<file path="src/rtl/tdc_pulse_pair_gen_pkg.sv">
// Shared definitions for the TDC START/STOP pulse-pair generator:
// FSM encoding, default widths and the counter-width helper.
package tdc_stim_pkg;

  localparam int DELAY_W_DEF = 16;
  localparam int PW_W_DEF    = 4;

  typedef enum logic [1:0] {
    IDLE = 2'd0,
    RUN  = 2'd1,
    DONE = 2'd2
  } state_t;

  // One extra bit so cnt, D and D+W-1 never wrap for any legal input.
  function automatic int cnt_w(input int delay_w);
    return delay_w + 1;
  endfunction

endpackage

</file>
<file path="src/rtl/tdc_pulse_pair_gen_if.sv">
// Control/status bundle between a sequencer (master) and the pulse-pair generator (slave).
interface tdc_pulse_pair_gen_if #(
  parameter int DELAY_W = tdc_stim_pkg::DELAY_W_DEF,
  parameter int PW_W    = tdc_stim_pkg::PW_W_DEF
);
  logic               en;
  logic               trig;
  logic [DELAY_W-1:0] delay;
  logic [PW_W-1:0]    width;
  logic               clr_missed;
  logic               start;
  logic               stop;
  logic               busy;
  logic               done;
  logic               missed_trig;

  modport master (
    output en, trig, delay, width, clr_missed,
    input  start, stop, busy, done, missed_trig
  );

  modport slave (
    input  en, trig, delay, width, clr_missed,
    output start, stop, busy, done, missed_trig
  );
endinterface

</file>
<file path="src/rtl/tdc_pulse_pair_gen_cycle_counter.sv">
// Synchronous up-counter with clear, increment enable and terminal-count compare.
module tdc_cycle_counter #(
  parameter int W = 17
) (
  input  logic         clk,
  input  logic         rst,
  input  logic         clr,
  input  logic         inc,
  input  logic [W-1:0] term,
  output logic [W-1:0] cnt,
  output logic         tc
);

  // NOTE: sequential state uses non-blocking assignments so every register
  // samples the pre-edge values, independent of block ordering.
  always_ff @(posedge clk) begin
    if (rst)      cnt <= '0;
    else if (clr) cnt <= '0;
    else if (inc) cnt <= cnt + W'(1);
  end

  assign tc = (cnt == term);

endmodule

</file>
<file path="src/rtl/tdc_pulse_pair_gen.sv">
// TDC START/STOP generator: on a trigger emits START, then STOP a programmed
// number of cycles later; all outputs are registered for direct pin drive.
module tdc_pulse_pair_gen
  import tdc_stim_pkg::*;
#(
  parameter int DELAY_W = DELAY_W_DEF,
  parameter int PW_W    = PW_W_DEF
) (
  input  logic                  clk,
  input  logic                  rst,
  tdc_pulse_pair_gen_if.slave   bus
);

  localparam int CNT_W = cnt_w(DELAY_W);

  state_t           state;
  logic [CNT_W-1:0] d_q, w_q, end_q;
  logic [CNT_W-1:0] d_acc, w_acc, end_acc;
  logic [CNT_W-1:0] cnt, cnt_nx;
  logic             tc;
  logic             accept;

  // NOTE: every always_comb output gets a default first, so no path can
  // leave it unassigned and infer a latch.
  always_comb begin
    d_acc   = CNT_W'(bus.delay);
    w_acc   = CNT_W'(bus.width);
    if (bus.width == '0) w_acc = CNT_W'(1);
    end_acc = d_acc + w_acc - CNT_W'(1);
  end

  assign accept = (state == IDLE) && bus.en && bus.trig;
  assign cnt_nx = cnt + CNT_W'(1);

  // Counter holds at zero in IDLE so the first RUN cycle sees cnt == 0.
  tdc_cycle_counter #(.W(CNT_W)) u_cnt (
    .clk  (clk),
    .rst  (rst),
    .clr  (state == IDLE),
    .inc  (state == RUN),
    .term (end_q),
    .cnt  (cnt),
    .tc   (tc)
  );

  // Pulse decode looks at cnt_nx: outputs are registered, so the value loaded
  // at this edge must describe the cycle the counter is about to enter.
  always_ff @(posedge clk) begin
    if (rst) begin
      state           <= IDLE;
      d_q             <= '0;
      w_q             <= '0;
      end_q           <= '0;
      bus.start       <= 1'b0;
      bus.stop        <= 1'b0;
      bus.busy        <= 1'b0;
      bus.done        <= 1'b0;
      bus.missed_trig <= 1'b0;
    end else begin
      if ((state != IDLE) && bus.trig) bus.missed_trig <= 1'b1;
      else if (bus.clr_missed)         bus.missed_trig <= 1'b0;

      unique case (state)
        IDLE: begin
          bus.done <= 1'b0;
          if (accept) begin
            d_q       <= d_acc;
            w_q       <= w_acc;
            end_q     <= end_acc;
            bus.start <= 1'b1;
            bus.stop  <= (d_acc == '0);
            bus.busy  <= 1'b1;
            state     <= RUN;
          end else begin
            bus.start <= 1'b0;
            bus.stop  <= 1'b0;
            bus.busy  <= 1'b0;
          end
        end
        RUN: begin
          if (!bus.en) begin
            bus.start <= 1'b0;
            bus.stop  <= 1'b0;
            bus.busy  <= 1'b0;
            state     <= IDLE;
          end else if (tc) begin
            bus.start <= 1'b0;
            bus.stop  <= 1'b0;
            bus.done  <= 1'b1;
            state     <= DONE;
          end else begin
            bus.start <= (cnt_nx < w_q);
            bus.stop  <= (cnt_nx >= d_q) && (cnt_nx <= end_q);
          end
        end
        DONE: begin
          bus.done <= 1'b0;
          bus.busy <= 1'b0;
          state    <= IDLE;
        end
        default: begin
          bus.start <= 1'b0;
          bus.stop  <= 1'b0;
          bus.busy  <= 1'b0;
          bus.done  <= 1'b0;
          state     <= IDLE;
        end
      endcase
    end
  end

endmodule

</file>
<file path="src/flat_wrapper.sv">
// flat-port wrapper written by rule: the top's interface ports become plain ports
module tdc_pulse_pair_gen_flat import tdc_stim_pkg::*;
#(
  parameter int DELAY_W = DELAY_W_DEF,
  parameter int PW_W    = PW_W_DEF
)
  (clk, rst, bus_en, bus_trig, bus_delay, bus_width, bus_clr_missed, bus_start, bus_stop, bus_busy, bus_done, bus_missed_trig);
  tdc_pulse_pair_gen_if #(.DELAY_W(DELAY_W), .PW_W(PW_W)) bus_i ();
  input  logic clk;
  input  logic rst;
  input wire logic [$bits(bus_i.en)-1:0] bus_en;
  input wire logic [$bits(bus_i.trig)-1:0] bus_trig;
  input wire logic [$bits(bus_i.delay)-1:0] bus_delay;
  input wire logic [$bits(bus_i.width)-1:0] bus_width;
  input wire logic [$bits(bus_i.clr_missed)-1:0] bus_clr_missed;
  output wire logic [$bits(bus_i.start)-1:0] bus_start;
  output wire logic [$bits(bus_i.stop)-1:0] bus_stop;
  output wire logic [$bits(bus_i.busy)-1:0] bus_busy;
  output wire logic [$bits(bus_i.done)-1:0] bus_done;
  output wire logic [$bits(bus_i.missed_trig)-1:0] bus_missed_trig;
  assign bus_i.en = bus_en;
  assign bus_i.trig = bus_trig;
  assign bus_i.delay = bus_delay;
  assign bus_i.width = bus_width;
  assign bus_i.clr_missed = bus_clr_missed;
  assign bus_start = bus_i.start;
  assign bus_stop = bus_i.stop;
  assign bus_busy = bus_i.busy;
  assign bus_done = bus_i.done;
  assign bus_missed_trig = bus_i.missed_trig;
  tdc_pulse_pair_gen #(.DELAY_W(DELAY_W), .PW_W(PW_W)) u_core (.clk(clk), .rst(rst), .bus(bus_i));
endmodule
</file>
<file path="config.mk">
export PLATFORM = asap7
export DESIGN_NAME = tdc_pulse_pair_gen_flat
export DESIGN_NICKNAME = d
export VERILOG_FILES = /design/src/rtl/tdc_pulse_pair_gen_pkg.sv /design/src/rtl/tdc_pulse_pair_gen_if.sv /design/src/rtl/tdc_pulse_pair_gen_cycle_counter.sv /design/src/rtl/tdc_pulse_pair_gen.sv /design/src/flat_wrapper.sv
export SDC_FILE = /design/constraint.sdc
export NUM_CORES = 1
export LEC_CHECK = 0
export BUFFER_PORTS_ARGS = -buffer_cell BUFx2_ASAP7_75t_R
export CAP_MARGIN = 20
export CORE_MARGIN = 0.5
export CORE_UTILIZATION = 50
export CORNER = WC
export DETAILED_ROUTE_END_ITERATION = 6
export GPL_ROUTABILITY_DRIVEN = 0
export PLACE_DENSITY = 0.69
export SETUP_SLACK_MARGIN = 15.0
export SLEW_MARGIN = 20
export SYNTH_ARGS = -nofsm -noshare
export SYNTH_HDL_FRONTEND = slang
export SYNTH_SLANG_ARGS = --single-unit
</file>
<file path="constraint.sdc">
# times in ps, capacitances in fF
create_clock -name clk -period 968 [get_ports clk]
set_input_delay 145.2 -clock clk [delete_from_list [all_inputs] [get_ports clk]]
set_output_delay 145.2 -clock clk [all_outputs]
set_load 0.5 [all_outputs]
</file>
==> impl_summary.md <==
Setup path
The data arrival time of the critical path is ~840 ps. The slowest stage cell on the critical path is DFFHQNx1_ASAP7_75t_R. The internal reg-to-reg setup slack is 213 ps. The critical register-to-register path startpoint is u_core.u_cnt.cnt[1]. The cell family contributing the most delay on the critical path is simple AND/OR/NAND/NOR gates. By startpoint and endpoint, the worst setup path is classified as reg -> reg. The cell occurring most often along the worst timing path is OR5x1_ASAP7_75t_R. The largest single stage delay on the critical path is ~150 ps. The type of element launching the critical path is a flip-flop.

The sort of element at the end of the critical path is a flip-flop. In this run the worst path has a maximum fanout of 16. The capture point of the worst reg-to-reg path is u_core.bus.stop. Counting cells, the worst reg-to-reg path comes to 8.

The critical path goes through OR5x1, OR3x1, OR5x1, AND3x2, OR5x1, OA211x2, AO211x2, AO32x1. The critical path contains buffers and inverters numbering 0 combined. At the worst endpoint, the required time is 1055 ps.

Detailed routing
After detailed routing, the average wire length per cell comes to 2.16 um. The count of nets left with antenna violations once routing finished came out at 0. In the routed layout, each cell is associated on average with a via count of between 7 and 8. The total vias in the final route is 5532. The first detailed-routing pass ran for 4 iterations. The detailed-route DRC error count is 0.

The post-detailed-routing wire length is about 1500 um. For this block, the initial DRC count from the detailed router was around 180.

Clock network
The post-CTS clock slew at the launch and capture registers of the worst setup and hold paths is between 30 and 40 ps. The worst-case clock buffer depth is 2. The clock net in this run drives a total of 61 sinks. The cell chosen for the clock root is BUFx4_ASAP7_75t_R. The hold-fix buffer count after cts is 0. The number of buffers created by CTS is 9. The TritonCTS clock tree is built. Post-CTS repair changed the size of 0 cells. The H-tree was split into 3 levels. Buffers added to address setup during post-CTS repair amount to 0. The worst-skew pair later-pin latency is roughly 94 ps.

Yosys
The number of nets in the synthesized netlist is between 600 and 700. The sequential fraction of the synthesis area is 0.228. Averaged over all synthesized cells, the footprint is ~0.12 sq um. By area, the combinational part of the netlist is dominated by compound AO/OA/AOI/OAI gates.

The leading register cell type out of synthesis is DFFHQNx1_ASAP7_75t_R. The count of distinct cell types in the synthesized netlist is 42. The post-synthesis xor/xnor area fraction is 0.148. The compound-gate portion of the synthesized area is 0.259.

The count of warnings emitted by yosys is 1. The adder and majority cell fraction of the synthesized area is 0.0170. Counting flops with an async set or reset pin after synthesis yields a share of 0. The synthesized netlist cell count is between 600 and 700. The netlist area before placement is about 78 sq um. Of the total synthesized cell area, the portion taken by AND, OR, NAND and NOR gates is 0.242.

Synthesis inferred between 60 and 70 register bits.

Placed design
During placement, the flow inserted port buffers numbering 29. At the placement stage, the worst setup path has a slack of between 200 and 250 ps. After detailed placement, the total cell area comes to 77.4 sq um. The placed wire-length estimate after detailed placement is 1140 um.

Timing
The smallest setup slack after layout is roughly 210 ps. Measured against its own limit, the worst slew margin works out to 0.323. The actual slew at the worst max-slew pin is about 220 ps. The final clock skew is a little over 7 ps. The final hold violation count was 0. The minimum period implied by the final worst setup slack is 755 ps. Setup repair after global routing left no endpoint under its margin. The final max-slew violation count is 0. The final worst hold slack is just over 80 ps.

Setup violations remaining at the end of the flow were counted as 0. The final setup TNS is 0 ps. The post-route fraction of the period consumed by the critical path is 0.780. Timing would allow up to 1.32 GHz.

Floorplanning
From left edge to right edge, the die measures around 14 um. The die span in y is roughly 14 um. Pin placement for this block handled 30 I/O pins. In this run the standard cell core region covers between 150 and 200 sq um. For this configuration, the core starts out at a cell density of 0.507. The number of rows in the core area is between 40 and 50. The die covers about 180 sq um.

Pwr
The power density over cell area is between 1500 and 2000 nW/um^2. For this design the static power due to leakage is slightly below 1000 nW. The total chip power is 0.000151 W. The worst vdd rail ir drop is between 500 and 600 uV.

GRT
Summed over all layers, the global routing overflow is 0. The largest net degree at the start of global routing is 55. The number of global-route vias before repair is just under 5000. Across every metal layer, demand over resource in global routing totals 0.104.

The wire length of the first global-routing pass is around 2400 um.

Finish
For this run, the post-layout net count is approximately 630. The synthesis-to-finish area growth is 1.64%. In the layout the commonest cells are DFFHQNx1_ASAP7_75t_R (61), INVx1_ASAP7_75t_R (57), OA211x2_ASAP7_75t_R (45). The filler cell count in the final layout is between 700 and 800. 0 antenna diodes ended up in the layout.

The most common cell after layout, fill and taps aside is DFFHQNx1_ASAP7_75t_R. The finished cells cover about 79 sq um. The share of layout cells above drive strength 1 is 0.434.

Worst hold path
In this run the worst hold path is classified as in -> reg. The worst hold path was traced through 3 stages. In this run the most critical hold path is launched from bus_clr_missed.

The endpoint with the worst hold slack is u_core.bus.missed_trig.

Status
The run finished with clean final reports.

Job
The max-cap check violation count is 0.
-- per-layer routing --
layer,track usage,wire length [um]
M2,0.262,650
M3,0.198,717
M4,0.0186,116
M5,0.0295,30
M6,0,0
M7,0,0
-- cells by family (layout without fill, tap and decap cells) --
logic type / after synthesis / in the layout
xor+xnor: 72 / 72
fa+ha+maj: 9 / 9
simple gates: 201 / 201
buf+inv: 134 / 108
flops: 61 / 61
compound gates: 159 / 159
-- per-stage QoR --
stage / util / cells
3_3_place_gp: 0.502 / 684
4_1_cts: 0.513 / 700
2_1_floorplan: - / 636
5_1_grt: 0.515 / 702
6_report: 0.515 / 702
3_5_place_dp: 0.502 / 684
-- how the worst max path moves through the flow --
stage,to,start,depth (start not counted),slack (ps)
final,u_core.bus.stop,u_core.u_cnt.cnt[1],8,213
after floorplan,u_core.end_q[13],bus_width[2],15,193
after global routing,u_core.bus.stop,u_core.u_cnt.cnt[1],8,196
after CTS,u_core.bus.stop,u_core.u_cnt.cnt[1],8,216
after detailed placement,u_core.end_q[13],bus_delay[3],13,215
after global placement,u_core.end_q[13],bus_delay[3],13,223
-- final cells by class --
type | count | area (sq um) | area share
Tap cell | 92 | 2.68 | 0.0338
Multi-Input combinational cell | 441 | 52.0 | 0.654
Clock buffer | 12 | 1.36 | 0.0171
Inverter | 58 | 2.55 | 0.0321
Clock inverter | 4 | 0.350 | 0.00440
Timing Repair Buffer | 34 | 2.73 | 0.0343
Sequential cell | 61 | 17.8 | 0.224
-- synth_stat cells, drive strengths merged, types with 3 or more instances --
cell / count / share of area
AO22: 7 / 0.012
INV: 58 / 0.032
AO32: 10 / 0.015
AO221: 5 / 0.0093
OAI21: 8 / 0.012
OA211: 45 / 0.067
NOR2: 21 / 0.023
OA21: 20 / 0.026
OAI22: 7 / 0.013
DFFHQN: 61 / 0.23
XOR2: 32 / 0.066
BUF: 76 / 0.075
OR4: 21 / 0.027
AND5: 5 / 0.0075
AOI21: 6 / 0.0090
NAND2: 41 / 0.046
MAJ: 7 / 0.012
AO21: 18 / 0.020
OR3: 25 / 0.028
XNOR2: 40 / 0.082
AND3: 14 / 0.016
AND4: 8 / 0.010
OR2: 19 / 0.021
OA31: 4 / 0.011
OA22: 8 / 0.015
AO31: 4 / 0.012
AOI22: 8 / 0.015
AND2: 31 / 0.035
AOI221: 3 / 0.0078
OR5: 10 / 0.015
NOR3: 4 / 0.0082
-- worst register-to-register path, delay by kind of cell, from the launching register on --
| family | cells | stage delay, ps |
|---|---|---|
| DFF | 1 | 151 |
| and+or+nand+nor | 5 | 464 |
| AOI/OAI and AO/OA | 3 | 136 |
-- power breakdown --
part | internal, W | switching (W) | leakage [nW]
combinational | 0.0000228 | 0.0000173 | 773
sequential | 0.0000624 | 0.00000364 | 162
clock | 0.0000211 | 0.0000230 | 28.5
-- flip-flops by register name, indices dropped and copies added (netlist names) --
signal / cells
u_core.bus.missed_trig: 1
u_core.bus.done: 1
u_core.bus.stop: 1
u_core.state: 2
u_core.bus.busy: 1
u_core.d_q: 16
u_core.w_q: 4
u_core.u_cnt.cnt: 17
u_core.bus.start: 1
u_core.end_q: 17
No activity file was read; power rests on OpenSTA's default activity.
